$ cat src/rtl/lgn_seq_pkg.sv
// Shared types and sizing helpers for the LGN image sequencer.
package lgn_seq_pkg;

    typedef enum logic [1:0] {StIdle, StFetch, StDrain, StCapture} seq_state_e;

    typedef logic [3:0] class_idx_t;

    localparam int unsigned DEF_BYTES_PER_IMG = 32;
    localparam int unsigned DEF_PIPE_LATENCY  = 3;

    // Bits needed to hold the values 0..n-1, never less than one.
    function automatic int unsigned min_width(input int unsigned n);
        return (n <= 2) ? 1 : $clog2(n);
    endfunction

    localparam int unsigned BYTE_CNT_W  = min_width(DEF_BYTES_PER_IMG);
    localparam int unsigned DRAIN_CNT_W = min_width(DEF_PIPE_LATENCY + 1);

endpackage

$ cat src/rtl/lgn_seq_tick_timer.sv
// Free-running period counter; tick_o pulses for one cycle every PERIOD cycles from reset.
module lgn_seq_tick_timer
    import lgn_seq_pkg::*;
#(
    parameter int unsigned PERIOD = 12000000
) (
    input  logic clk,
    input  logic rst_n,
    output logic tick_o
);

    localparam int unsigned TW = min_width(PERIOD);
    localparam logic [TW-1:0] LAST = TW'(PERIOD - 1);

    logic [TW-1:0] cnt_q;

    always_ff @(posedge clk or negedge rst_n) begin
        if (!rst_n) begin
            cnt_q  <= '0;
            tick_o <= 1'b0;
        end else begin
            tick_o <= (cnt_q == LAST);
            cnt_q  <= (cnt_q == LAST) ? '0 : cnt_q + TW'(1);
        end
    end

endmodule

$ cat src/rtl/lgn_image_sequencer.sv
// Streams one stored image from ROM into the LGN core and captures its class index.
// Define AUTO_ADVANCE_EN to add a periodic image-select advance timer.
module lgn_image_sequencer
    import lgn_seq_pkg::*;
#(
    parameter int unsigned NUM_IMAGES    = 4,
    parameter int unsigned BYTES_PER_IMG = DEF_BYTES_PER_IMG,
    parameter int unsigned PIPE_LATENCY  = DEF_PIPE_LATENCY,
    parameter int unsigned TIMER_TICKS   = 12000000,
    localparam int unsigned AW = min_width(NUM_IMAGES * BYTES_PER_IMG),
    localparam int unsigned IW = min_width(NUM_IMAGES)
) (
    input  logic          clk,
    input  logic          rst_n,
    input  logic          start_i,
    input  logic          run_i,
    input  logic          next_i,
    output logic [AW-1:0] mem_addr_o,
    input  logic [7:0]    mem_data_i,
    output logic [7:0]    core_data_o,
    output logic          frame_start_o,
    input  logic [3:0]    core_index_i,
    output logic [IW-1:0] img_sel_o,
    output logic [3:0]    result_o,
    output logic          result_valid_o,
    output logic          busy_o
);

    localparam int unsigned CW = min_width(BYTES_PER_IMG);
    localparam int unsigned DW = min_width(PIPE_LATENCY + 1);
    localparam logic [CW-1:0] LAST_BYTE  = CW'(BYTES_PER_IMG - 1);
    localparam logic [DW-1:0] LAST_DRAIN = DW'(PIPE_LATENCY);
    localparam logic [IW-1:0] LAST_IMG   = IW'(NUM_IMAGES - 1);

    seq_state_e    state_q;
    logic [CW-1:0] byte_q;
    logic [DW-1:0] drain_q;
    logic [IW-1:0] img_q;
    logic          pend_q;
    logic [AW-1:0] addr_q;
    logic          fetch_q;
    logic          first_q;
    logic [7:0]    data_q;
    logic          sof_q;
    class_idx_t    result_q;
    logic          valid_q;

    logic          adv_req;
    logic [IW-1:0] img_next;
    logic [IW-1:0] img_cap;

`ifdef AUTO_ADVANCE_EN
    logic tick;

    lgn_seq_tick_timer #(
        .PERIOD(TIMER_TICKS)
    ) u_timer (
        .clk   (clk),
        .rst_n (rst_n),
        .tick_o(tick)
    );

    assign adv_req = next_i | tick;
`else
    assign adv_req = next_i;
`endif

    function automatic logic [AW-1:0] img_base(input logic [IW-1:0] img);
        return AW'(img) * AW'(BYTES_PER_IMG);
    endfunction

    assign img_next = (img_q == LAST_IMG) ? '0 : img_q + IW'(1);
    // Image used by a back-to-back frame launched from the capture cycle.
    assign img_cap  = (pend_q | adv_req) ? img_next : img_q;

    always_ff @(posedge clk or negedge rst_n) begin
        if (!rst_n) begin
            state_q  <= StIdle;
            byte_q   <= '0;
            drain_q  <= '0;
            img_q    <= '0;
            pend_q   <= 1'b0;
            addr_q   <= '0;
            fetch_q  <= 1'b0;
            first_q  <= 1'b0;
            data_q   <= 8'h00;
            sof_q    <= 1'b0;
            result_q <= '0;
            valid_q  <= 1'b0;
        end else begin
            // ROM data lags the address by one cycle; track which cycles carry a real byte.
            fetch_q <= (state_q == StFetch);
            first_q <= (state_q == StFetch) && (byte_q == '0);
            data_q  <= fetch_q ? mem_data_i : 8'h00;
            sof_q   <= first_q;
            valid_q <= 1'b0;
            unique case (state_q)
                StIdle: begin
                    if (start_i | run_i) begin
                        state_q <= StFetch;
                        byte_q  <= '0;
                        addr_q  <= img_base(img_q);
                        pend_q  <= adv_req;
                    end else if (adv_req) begin
                        img_q <= img_next;
                    end
                end
                StFetch: begin
                    pend_q <= pend_q | adv_req;
                    if (byte_q == LAST_BYTE) begin
                        state_q <= StDrain;
                        drain_q <= '0;
                        addr_q  <= '0;
                    end else begin
                        byte_q <= byte_q + CW'(1);
                        addr_q <= addr_q + AW'(1);
                    end
                end
                StDrain: begin
                    pend_q <= pend_q | adv_req;
                    if (drain_q == LAST_DRAIN) begin
                        state_q <= StCapture;
                        valid_q <= 1'b1;
                    end else begin
                        drain_q <= drain_q + DW'(1);
                    end
                end
                StCapture: begin
                    result_q <= core_index_i;
                    pend_q   <= 1'b0;
                    img_q    <= img_cap;
                    if (run_i) begin
                        state_q <= StFetch;
                        byte_q  <= '0;
                        addr_q  <= img_base(img_cap);
                    end else begin
                        state_q <= StIdle;
                    end
                end
                default: state_q <= StIdle;
            endcase
        end
    end

    assign mem_addr_o     = addr_q;
    assign core_data_o    = data_q;
    assign frame_start_o  = sof_q;
    assign img_sel_o      = img_q;
    assign busy_o         = (state_q != StIdle);
    assign result_valid_o = valid_q;
    // The index is only valid in the capture cycle, so it is passed straight through there.
    assign result_o       = valid_q ? core_index_i : result_q;

endmodule
$ cat config.mk
export PLATFORM = asap7
export DESIGN_NAME = lgn_image_sequencer
export DESIGN_NICKNAME = d
export VERILOG_FILES = /design/src/rtl/lgn_seq_pkg.sv /design/src/rtl/lgn_seq_tick_timer.sv /design/src/rtl/lgn_image_sequencer.sv
export SDC_FILE = /design/constraint.sdc
export NUM_CORES = 1
export LEC_CHECK = 0
export BUFFER_PORTS_ARGS = -buffer_cell BUFx2_ASAP7_75t_R
export CAP_MARGIN = 20
export CORE_MARGIN = 1
export CORE_UTILIZATION = 36
export CORNER = BC
export CTS_CLUSTER_DIAMETER = 15
export DETAILED_ROUTE_END_ITERATION = 7
export SETUP_SLACK_MARGIN = 30.0
export SKIP_LAST_GASP = 1
export SLEW_MARGIN = 20
export SYNTH_ARGS = -nofsm -noshare
export SYNTH_HDL_FRONTEND = slang
export SYNTH_SLANG_ARGS = --single-unit
$ cat constraint.sdc
# times in ps, capacitances in fF
create_clock -name clk -period 290 [get_ports clk]
set_input_delay 14.5 -clock clk [delete_from_list [all_inputs] [get_ports clk]]
set_output_delay 14.5 -clock clk [all_outputs]
set_load 0.5 [all_outputs]
======== Word-level counts from Yosys, hierarchy flattened ========
Index checks and enable logic that the tools add are counted.
storage, ports and cells
  bits in registers ....................... 35
  input bits .............................. 17
  logic and storage cells ................. 72
operators by class
  multiplexer cells ....................... 27
  bitwise gates (word level) .............. 2
  eq/ne operators ......................... 14
  add/sub/neg operators ................... 4
  reduce and logical (&&, ||, !) cells .... 13
operators by type and width
  operator                                                                number
  7-bit two-way mux                                                       3
  7-bit one-hot mux with 3 select lines                                   1
  2-bit two-way mux                                                       9
  5-bit two-way mux                                                       3
  5-bit one-hot mux with 3 select lines                                   1
  2-bit inequality test (second input constant)                           7
  3-bit AND reduction                                                     4
  2-bit equality test (second input constant)                             4
  8-bit two-way mux                                                       1
  2-bit one-hot mux with 2 select lines                                   2
  2-bit one-hot mux with 4 select lines                                   1
  7-bit by 1-bit adder with 7-bit output (second input constant)          1
  2-bit nonzero test                                                      3
  5-bit by 1-bit adder with 5-bit output (second input constant)          1
  5-bit equality test (second input constant)                             1
  5-bit zero test                                                         1
  2-bit by 1-bit adder with 2-bit output (second input constant)          2
  1-bit two-way mux                                                       4
  4-bit two-way mux                                                       1
  4-bit AND reduction                                                     1
  1-bit one-hot mux with 3 select lines                                   1
  3-bit nonzero test                                                      1
  2-bit by 1-bit equality test with 1-bit output (second input constant)  1
  2-bit zero test                                                         1
  4 further kinds                                                         5

======== Depth between registers and ports, before layout ========
Gate-level depths: netlist of the first run.
  depth after elaboration ................. 5
  mapped depth ............................ 6

======== Least setup slack after synthesis of the first run ========
Ideal clock, no wire load.
  path type ............................... flip-flop to flip-flop
  start point ............................. register byte_q[0]
  end point ............................... register addr_q[1] (netlist: mem_addr_o[1])
  setup time .............................. 5.2 ps
  cell stages (with the launch flop) ...... 6
  data arrival time ....................... 172.0 ps
  required time ........................... 284.8 ps
  path slack .............................. 112.8 ps
  path buffers ............................ 0
  path through ............................ DFFASRHQNx1 > OR5x2 > AND3x2 > AND2x4 > OR2x2 > AO21x2
on the way
  cells in the longest elaborated chain, start to end .. 3
ends and longest elaborated chain
  element                                RTL line                    text
  start, declared                        lgn_image_sequencer.sv:36   logic [CW-1:0] byte_q;
  start signal, assigned                 lgn_image_sequencer.sv:115  byte_q <= byte_q + CW'(1);
  5-bit equality test                    lgn_image_sequencer.sv:110  if (byte_q == LAST_BYTE) begin
  7-bit two-way mux                      lgn_image_sequencer.sv:110
  7-bit one-hot mux with 3 select lines  lgn_image_sequencer.sv:97   unique case (state_q)
  end signal, assigned                   lgn_image_sequencer.sv:102  addr_q <= img_base(img_q);
  end signal, assigned                   lgn_image_sequencer.sv:116  addr_q <= addr_q + AW'(1);
  end signal, assigned                   lgn_image_sequencer.sv:135  addr_q <= img_base(img_cap);
  end, declared                          lgn_image_sequencer.sv:40   logic [AW-1:0] addr_q;
Every way passes these cells.
A chain may end at the register's enable or synchronous reset.

======== Worst setup path in the final report of the first run ========
  start point ............................. register state_q[0]
  end point ............................... register addr_q[1] (netlist: mem_addr_o[1])
on the way
  cells in the longest elaborated chain, start to end .. 3
  elaborated cells on any way between the ends .. 8
  those cells by class .................... eq/ne (4); mux (1); reduce/logical (3)
ends and longest elaborated chain
  element                                                                       RTL line                    text
  start, declared                                                               lgn_image_sequencer.sv:35   seq_state_e state_q;
  start signal, assigned                                                        lgn_image_sequencer.sv:78   state_q <= StIdle;
  start signal, assigned                                                        lgn_image_sequencer.sv:100  state_q <= StFetch;
  start signal, assigned                                                        lgn_image_sequencer.sv:111  state_q <= StDrain;
  2-bit equality test, or another cell as far along                             lgn_image_sequencer.sv:97
  2-bit inequality test (no line) / 3-bit nonzero test (equally long branches)  -
  3-bit AND reduction (no line)                                                 -
Parallel ways exist; a longest one is shown, timed or not.

==> impl_metrics.tcl, run 1 <==
set metrics [dict create \
    status "finished, final reports clean" \
    cts-htree-levels 2 \
    cts_tree "done" \
    grt_overflow 0 \
    setup_viol 0 \
    switching_power_w 0.0002922 \
    synth_area_sq_um 25.76 \
    clk_pin_slew_ps 23 \
    drc_errors 0 \
    routed_wirelength_microns 463 \
    layout-area-overhead-vs-synth_pct 33.05 \
    maxSlewHeadroom_pct 63.93 \
    skew_ps 2.799 \
    critPathMaxFanout 14 \
    antenna_left 0 \
    fin_setup_tns_ps 0 \
    clock-root-buffer "BUFx2" \
    min_period_ps 207.7 \
    drt_iter0_drc 63 \
    layout-drive-gt1-share_pct 39.86 \
    cts_buffer_depth 2 \
    maxSlewViolCount 0 \
    power_leakage_nw 16.76 \
    critPathMaxStageDelay_ps 79 \
    worst_slew_pin_slew_ps 115.4 \
    grt_pass1_vias 1786 \
    hpwl_microns 343 \
    slowest_stage "DFFASRHQNx1" \
    cp_data_arrival_time_ps 234 \
    dp.cells 314 \
    synth_warnings 1 \
    rsz0062_at_grt "no" \
    min_path_type "in2reg" \
    cts.sink_count 35 \
    grt_max_degree 36 \
    grt_util_all_layers_pct 5.552 \
    clk_latency_ps 38 \
    synth.ff_latch_count 35 \
    fin_ws_ps 82.31 \
    synth.distinct_cells 28 \
    finish.utilization_pct 48.61 \
    cp-startpoint "state_q[0]$_DFFE_PN0P_" \
    timing.rr.start "state_q[0]$_DFFE_PN0P_" \
    avgViaCountPerCell 5.566 \
    vias 1909 \
    end_kind "flop" \
    path_cells "INVx1 -> AND2x2 -> OAI21x1 -> OR2x2 -> AO21x2" \
    pwr-share-clk_pct 18.0 \
    initial_core_util_pct 36.54 \
    synthFlopType "DFFASRHQNx1" \
    synth-async-reset-ratio_pct 100.0 \
    max-cap-violations 0 \
    dp_slack_ps 86.15 \
    ir_drop_mv 4.413 \
    post_drt_wl_per_cell_microns 1.350 \
    fp.dieW_microns 10.46 \
    die_y_microns 10.46 \
    rows 31 \
    synthCells 182 \
    layout.nets 297 \
    final_common_cell "BUFx2" \
    synth.yosys.seq_area_share_pct 51.50 \
    antenna_cells 0 \
    setup.worst_path.class "reg2reg" \
    boundaryPins 41 \
    fin_cells 343 \
    powerDensity_nw_per_um2 25030 \
    core_area_sq_um 70.51 \
    period_share_pct 71.62 \
    grt_pass1_wl_microns 788 \
    fmax_ghz 4.815 \
    gp_congestion 0.5085 \
    p_int_w 0.0005657 \
    cts_buffers 5 \
    seq_power_share_pct 37.6 \
    die-area_sq_um 109.4 \
    p_comb_share_pct 44.4 \
    hold_viol_final 0 \
    most-common-layout-cells "BUFx2, DFFASRHQNx1, TIEHIx1" \
    startpoint_type "flop" \
    port_buffers 40 \
    worstHoldStart "core_index_i[0]" \
    switching_share_pct 34.06 \
    syn-mean-instance-area_sq_um 0.1416 \
    cp.required_ps 316 \
    dr.pass1.iters 2 \
]
[metrics by stage]
step / cell area [sq um] / hold WS [ps] / power [W]
finish: 34.28 / 2.452 / 0.0008579
global route: 34.28 / 0.7155 / 0.0008927
CTS: 34.28 / 0.8264 / 0.0008634
detailed placement: 31.68 / 28.94 / 0.0007051
global placement: 31.68 / 28.76 / 0.0007011
floorplan: 27.25 / -2.404 / 0.0006225
[worst paths after layout]
path,depth (start not counted),slack [ps],endpoint
min in group asynchronous,2,3,drain_q[1]$_DFFE_PN0P_
worst max-delay path,5,82,mem_addr_o[1]$_DFFE_PN0P_
worst max register to register,5,82,mem_addr_o[1]$_DFFE_PN0P_
max in group asynchronous,2,260,first_q$_DFF_PN0_
worst min register to register,1,29,frame_start_o$_DFF_PN0_
worst min-delay path,3,2,result_q[0]$_DFFE_PN0P_
[metal layers]
metal / up-vias / track usage (%) / wire length, microns
M3: 91 / 10.64 / 222
M6: 0 / 0 / 0
M5: 0 / 2.180 / 23
M1: 752 / - / -
M7: - / 0 / 0
M4: 29 / 1.910 / 30
M2: 1037 / 12.50 / 186
[worst max-delay path, delay by kind of cell (launching register included)]
| family | cells | cell delay, ps |
|---|---|---|
| AO/OA/AOI/OAI | 2 | 43 |
| buffers and inverters | 1 | 22 |
| AND/OR/NAND/NOR | 2 | 49 |
| flip-flops | 1 | 79 |
[cell type report]
type                       count  area, sq um
multi-input combinational    108        10.67
inverter                      34        1.487
clock buffer                   8        1.064
tie                           35        1.531
timing repair buffer          61        4.447
sequential                    35        13.27
fill                         370        36.23
tap                           62        1.808
[power groups by stage]
stage               logic, W  registers, W  clock network [W]
finish              0.000381      0.000323           0.000154
CTS                 0.000383      0.000323           0.000157
global route        0.000402      0.000329           0.000162
floorplan           0.000311      0.000311                  0
global placement    0.000374      0.000327                  0
detailed placement  0.000378      0.000328                  0
[timing repair]
action	4_1_cts	5_1_grt
setup buffers	0	0
endpoints found under the setup margin	0	0
hold endpoints to repair	47	0
resized for setup	0	0
hold buffers	21	0
[cell families after synthesis]
logic type                after synthesis  share of synthesized area, %
and+or+nand+nor                        58                         20.54
buffers and inverters                  38                         6.904
DFF                                    35                         51.50
other                                   1                        0.1698
xor gates and xnor gates                2                         1.245
AOI/OAI and AO/OA                      48                         19.64
[synth_stat cells (all sizes together), types with 2 or more instances]
master	count	area share, %
OA211	2	0.91
BUF	4	1.1
NOR2	8	2.7
AO21	21	7.2
OAI21	5	2.3
OR2	5	1.7
AOI21	5	2.3
XNOR2	2	1.2
NAND2	9	3.1
AND2	17	6.0
AND3	7	2.4
OA21	9	3.6
DFFASRHQN	35	51
INV	34	5.8
AND4	2	0.85
AO32	3	1.4
OR3	8	2.9
[flip-flops by register name, summed over array words and instances, names as in the netlist]
register        count
img_sel_o           2
mem_addr_o          7
core_data_o         8
state_q             2
frame_start_o       1
byte_q              5
drain_q             2
result_q            4
fetch_q             1
first_q             1
result_valid_o      1
pend_q              1
Note: power is estimated with default switching activity, not from simulation.
==> inputs of run 2 (changes only) <==
--- a/config.mk
+++ b/config.mk
@@ -5,6 +5,7 @@
 export SDC_FILE = /design/constraint.sdc
 export NUM_CORES = 1
 export LEC_CHECK = 0
+export ABC_AREA = 1
 export BUFFER_PORTS_ARGS = -buffer_cell BUFx2_ASAP7_75t_R
 export CAP_MARGIN = 20
 export CORE_MARGIN = 1
==> constraint.sdc (replaced) <==
# times in ps, capacitances in fF
create_clock -name clk -period 180 [get_ports clk]
set_input_delay 9 -clock clk [delete_from_list [all_inputs] [get_ports clk]]
set_output_delay 9 -clock clk [all_outputs]
set_load 0.5 [all_outputs]
==> impl_metrics.tcl, run 2 <==
set metrics [dict create \
    p_int_w 0.0009459 \
    synth.ff_latch_count 35 \
    cts.sink_count 35 \
    worstSetupEndpoint "mem_addr_o[1]$_DFFE_PN0P_" \
    pwr-share-clk_pct 9.5 \
    worst_slew_pin_slew_ps 70.93 \
    max-cap-violations 0 \
    rsz0062_at_grt "yes" \
    port_buffers 40 \
    fin_ws_ps 21.02 \
    cp-startpoint "state_q[1]$_DFFE_PN0P_" \
    synth_top_area_share_pct 47.87 \
    post_drt_wl_per_cell_microns 1.229 \
    boundaryPins 41 \
    powerDensity_nw_per_um2 41500 \
    rows 32 \
    dp_slack_ps 17.77 \
    synthCells 196 \
    m4WireLength_microns 40 \
    seq_power_share_pct 32.0 \
    cp.required_ps 207 \
    dr.pass1.iters 2 \
    r2r_cells 7 \
    grt_util_all_layers_pct 5.684 \
    cts_tree "done" \
    synth_area_leaders "DFFASRHQNx1, NOR2x1, OAI21x1" \
    synth.distinct_cells 28 \
    worstHoldStart "core_index_i[3]" \
    grt_overflow 0 \
    switching_power_w 0.0006871 \
    routed_wirelength_microns 489 \
    hpwl_microns 354.4 \
    fillers 429 \
    cts_buffer_depth 2 \
    cts-htree-levels 2 \
    fp.dieW_microns 10.77 \
    maxSlewHeadroom_pct 77.84 \
    hold_slack_ps 5.353 \
    avgViaCountPerCell 5.214 \
    core_area_sq_um 75.58 \
    period_share_pct 88.32 \
    fmax_ghz 6.290 \
    power.total_w 0.001633 \
    critPathMaxFanout 5 \
    vias 2075 \
    final_common_cell "BUFx2" \
    die-area_sq_um 116.1 \
    grt_pass1_wl_microns 851 \
    layout-drive-gt1-share_pct 42.51 \
    grt_pass1_vias 1991 \
    synth-async-reset-ratio_pct 100.0 \
    wl_m3_microns 235 \
    startpoint_type "flop" \
    min_period_ps 159.0 \
    ys_top_cells_by_count "DFFASRHQNx1, INVx1, NOR2x1" \
    hold_viol_final 0 \
    synth_xor_area_share_pct 2.315 \
    synth_compound_area_share_pct 19.15 \
    syn-mean-instance-area_sq_um 0.1414 \
    gp_congestion 0.5046 \
    wl_m2_microns 189 \
    initial_core_util_pct 36.67 \
    p_comb_share_pct 58.4 \
    min_path_type "in2reg" \
    synth_warnings 1 \
    timing.rr.start "state_q[1]$_DFFE_PN0P_" \
    cp_data_arrival_time_ps 186 \
    clk_latency_ps 39 \
    synth_area_leader_cell "DFFASRHQNx1" \
    status "finished, final reports clean" \
    reg2reg_slack_ps 21 \
    synth.yosys.seq_area_share_pct 47.87 \
    setup_viol 0 \
    die_y_microns 10.77 \
    drt_iter0_drc 20 \
    fin_setup_tns_ps 0 \
    grt_max_degree 20 \
    antenna_cells 0 \
    maxSlewViolCount 0 \
    synth_area_sq_um 27.72 \
    finish.utilization_pct 52.06 \
    synth-simple-area-share_pct 22.67 \
    antenna_left 0 \
    layout-area-overhead-vs-synth_pct 41.98 \
    switching_share_pct 42.08 \
    synth_comb_area_leader "simple AND/OR/NAND/NOR gates" \
    end_kind "flop" \
    most-common-layout-cells "BUFx2, DFFASRHQNx1, TIEHIx1" \
    drc_errors 0 \
    setup.worst_path.class "reg2reg" \
    reg2reg_to "mem_addr_o[1]$_DFFE_PN0P_" \
    power_leakage_nw 18.98 \
    ir_drop_mv 7.883 \
    clk_pin_slew_ps 27 \
    cts_buffers 5 \
    synthAdderAreaFrac_pct 0 \
    skew_ps 3.477 \
    clock-root-buffer "BUFx2" \
    largest_reg_flops 8 \
    layout.nets 350 \
    synthFlopType "DFFASRHQNx1" \
]
## run 2: cell count changes after synthesis, sizes merged, moves of 7 or more
cell	previous run	this run
OAI21	5	17
AO21	21	14
NAND2	9	19
AND2	17	6
NOR2	8	32
OR3	8	0
## run 2: what timing repair did
item / 4_1_cts / 5_1_grt
gates resized for setup: 5 / 1
endpoints found under the setup margin: 24 / 26
setup buffers: 14 / 0
endpoints found under the hold margin: 49 / 0
hold buffers: 38 / 0
pin swaps: 12 / 5
gates cloned: 0 / 0
## run 2: worst min path at each step
stage / cells past startpoint / end
final: 4 / result_q[3]$_DFFE_PN0P_
after global placement: 3 / core_data_o[1]$_DFF_PN0_
after global routing: 4 / result_q[1]$_DFFE_PN0P_
after floorplan: 0 / byte_q[0]$_DFFE_PN0P_
after detailed placement: 3 / core_data_o[0]$_DFF_PN0_
after CTS: 4 / result_q[3]$_DFFE_PN0P_
## run 2: power by group through the flow
stage / Clock (W) / Sequential [W] / Combinational, W
2_1_floorplan: 0 / 0.000515 / 0.000676
3_3_place_gp: 0 / 0.000543 / 0.000808
3_5_place_dp: 0 / 0.000544 / 0.000810
4_1_cts: 0.000160 / 0.000522 / 0.000959
5_1_grt: 0.000169 / 0.000530 / 0.00100
6_report: 0.000156 / 0.000523 / 0.000954
## run 2: metrics by stage
| step | instance area, sq um | std cells |
|---|---|---|
| final | 39.35 | 398 |
| after global routing | 39.35 | 398 |
| after CTS | 39.34 | 398 |
| after detailed placement | 34.35 | 338 |
| after global placement | 34.35 | 338 |
| after floorplan | 29.26 | 230 |
## run 2: worst max-delay path, stage by stage (launching register included)
cell and delay [ps]:
DFFASRHQNx1 46, BUFx6f 17, AND2x4 16, NAND2x2 11, NAND2x2 12, BUFx6f 16, OA21x2 19, NOR2x2 6
## run 2: kinds of logic (layout without fill, tap and decap cells)
logic type,count (synthesis),after routing
buffers and inverters,42,146
AND/OR/NAND/NOR,65,65
flip-flops,35,35
other,1,35
XOR/XNOR,4,4
AO/OA/AOI/OAI,49,49
## run 2: routing by layer
layer	GRT usage (%)	up-vias	part of all wire, %
M6	0	0	0
M5	2.274	0	4.7
M3	10.65	94	48
M2	13.05	1101	39
M1	-	846	-
M7	0	-	0
M4	2.009	34	8.2
## run 2: layout make-up
cell class | count | area, sq um | share of cell area [%]
Clock buffer | 5 | 0.3645 | 0.9263
Clock inverter | 3 | 0.2333 | 0.5928
Inverter | 38 | 1.808 | 4.594
Multi-Input combinational cell | 118 | 12.35 | 31.38
Sequential cell | 35 | 13.27 | 33.72
Tap cell | 64 | 1.866 | 4.742
Tie cell | 35 | 1.531 | 3.890
Timing Repair Buffer | 100 | 7.932 | 20.16
==> inputs of run 3 (changes only) <==
--- a/config.mk
+++ b/config.mk
@@ -9,7 +9,7 @@
 export BUFFER_PORTS_ARGS = -buffer_cell BUFx2_ASAP7_75t_R
 export CAP_MARGIN = 20
 export CORE_MARGIN = 1
-export CORE_UTILIZATION = 36
+export CORE_UTILIZATION = 29
 export CORNER = BC
 export CTS_CLUSTER_DIAMETER = 15
 export DETAILED_ROUTE_END_ITERATION = 7
@@ -19,3 +19,4 @@
 export SYNTH_ARGS = -nofsm -noshare
 export SYNTH_HDL_FRONTEND = slang
 export SYNTH_SLANG_ARGS = --single-unit
+export TNS_END_PERCENT = 5
==> impl_metrics.tcl, run 3 (synthesis gave the netlist of run 2 again) <==
set metrics [dict create \
    status "finished, final reports clean" \
    reg2reg_to "mem_addr_o[1]$_DFFE_PN0P_" \
    cp.required_ps 207 \
    cts-htree-levels 2 \
    reg2reg_slack_ps 21 \
    skew_ps 3.850 \
    powerDensity_nw_per_um2 41900 \
    clk_pin_slew_ps 28 \
    ir_drop_mv 9.808 \
    r2r_cells 7 \
    cts_buffers 5 \
    wl_m3_microns 253 \
    dr.pass1.iters 2 \
    maxSlewHeadroom_pct 63.14 \
    hold_viol_final 0 \
    die_y_microns 11.78 \
    startpoint_type "flop" \
    wl_m2_microns 198 \
    setup_viol 0 \
    period_share_pct 88.44 \
    boundaryPins 41 \
    grt_pass1_vias 2073 \
    dpl-instance-area_sq_um 34.61 \
    avgViaCountPerCell 5.092 \
    cp_data_arrival_time_ps 187 \
    fp.dieW_microns 11.78 \
    critPathMaxFanout 7 \
    cts.sink_count 35 \
    final_common_cell "BUFx2" \
    initial_core_util_pct 30.18 \
    cts_buffer_depth 2 \
    worst_slew_pin_slew_ps 118.0 \
    layout.nets 347 \
    worstHoldStart "core_index_i[1]" \
    final_area_sq_um 39.19 \
    setup.worst_path.class "reg2reg" \
    max-cap-violations 0 \
    grt_pass1_wl_microns 880 \
    end_kind "flop" \
    timing.rr.start "state_q[1]$_DFFE_PN0P_" \
    grt_overflow 0 \
    layout-area-overhead-vs-synth_pct 41.40 \
    min_path_type "in2reg" \
    worstHoldEndpoint "result_q[1]$_DFFE_PN0P_" \
    clock-root-buffer "BUFx2" \
    drt_iter0_drc 34 \
    routed_wirelength_microns 510 \
    rows 35 \
    cts_tree "done" \
    hpwl_microns 362.8 \
    layout-drive-gt1-share_pct 41.39 \
    core_area_sq_um 91.85 \
    clk_latency_ps 39 \
    rsz0062_at_grt "yes" \
    fillers 493 \
    power_leakage_nw 18.61 \
    port_buffers 40 \
    min_period_ps 159.2 \
    grt_util_all_layers_pct 4.812 \
    fin_setup_tns_ps 0 \
    drc_errors 0 \
    maxSlewViolCount 0 \
    grt_max_degree 36 \
    fmax_ghz 6.282 \
    hold_path_depth 4 \
    antenna_left 0 \
    gp_congestion 0.4923 \
    die-area_sq_um 138.7 \
    m4WireLength_microns 45 \
    most-common-layout-cells "BUFx2, DFFASRHQNx1, TIEHIx1" \
    antenna_cells 0 \
    largest_reg_flops 8 \
    vias 2042 \
    post_drt_wl_per_cell_microns 1.272 \
]
==> run 3: repair_timing <==
action	in CTS	in global routing
pin swaps	4	1
hold buffers	35	1
hold endpoints to repair	49	2
resized for setup	3	0
setup endpoints to repair	25	26
setup buffers	10	2
==> run 3: per-layer routing <==
metal	vias to the layer above	part of all wire (%)	GRT usage (%)
M7	-	0	0
M6	0	0	0
M1	840	-	-
M4	19	8.8	2.192
M5	0	2.4	1.210
M2	1103	39	9.952
M3	80	50	10.08
==> run 3: final cells by class <==
| type | count | area, sq um | share of cell area [%] |
|---|---|---|---|
| Clock inverter | 2 | 0.1750 | 0.4464 |
| Sequential cell | 35 | 13.27 | 33.85 |
| Tie cell | 35 | 1.531 | 3.906 |
| Clock buffer | 6 | 0.5978 | 1.525 |
| Inverter | 38 | 1.793 | 4.576 |
| Timing Repair Buffer | 97 | 7.494 | 19.12 |
| Tap cell | 70 | 2.041 | 5.208 |
| Multi-Input combinational cell | 118 | 12.29 | 31.36 |
==> run 3: power breakdown <==
part	leakage, nW	internal [W]	switching, W
Sequential	3.88	0.000418	0.000101
Clock	0.576	0.0000831	0.000111
Combinational	14.2	0.000460	0.000468
Total	18.6	0.000961	0.000681
==> run 3: critical path, stage by stage, from the launching register on <==
cell	delay [ps]
DFFASRHQNx1	45
BUFx6f	17
AND2x4	16
NAND2x2	10
NAND2x2	19
INVx3	13
OA21x2	18
NOR2x2	7
==> run 3: how the worst max path moves through the flow <==
stage                                      start                        end
final                     state_q[1]$_DFFE_PN0P_  mem_addr_o[1]$_DFFE_PN0P_
after global routing      state_q[0]$_DFFE_PN0P_  mem_addr_o[1]$_DFFE_PN0P_
after CTS                 state_q[1]$_DFFE_PN0P_  mem_addr_o[1]$_DFFE_PN0P_
after detailed placement  state_q[1]$_DFFE_PN0P_  mem_addr_o[6]$_DFFE_PN0P_
after global placement    state_q[1]$_DFFE_PN0P_  mem_addr_o[6]$_DFFE_PN0P_
after floorplan           state_q[1]$_DFFE_PN0P_  mem_addr_o[5]$_DFFE_PN0P_
==> run 3: stage by stage <==
step	util [%]	power (W)	hold slack [ps]	worst slack, ps	cells
after floorplan	-	0.001190	-7.904	17.28	230
after global placement	37.68	0.001357	20.54	15.68	345
after detailed placement	37.68	0.001363	20.82	14.79	345
after CTS	42.40	0.001642	0.8067	21.81	398
after global routing	42.67	0.001713	1.860	16.24	401
final	42.67	0.001642	3.821	20.81	401
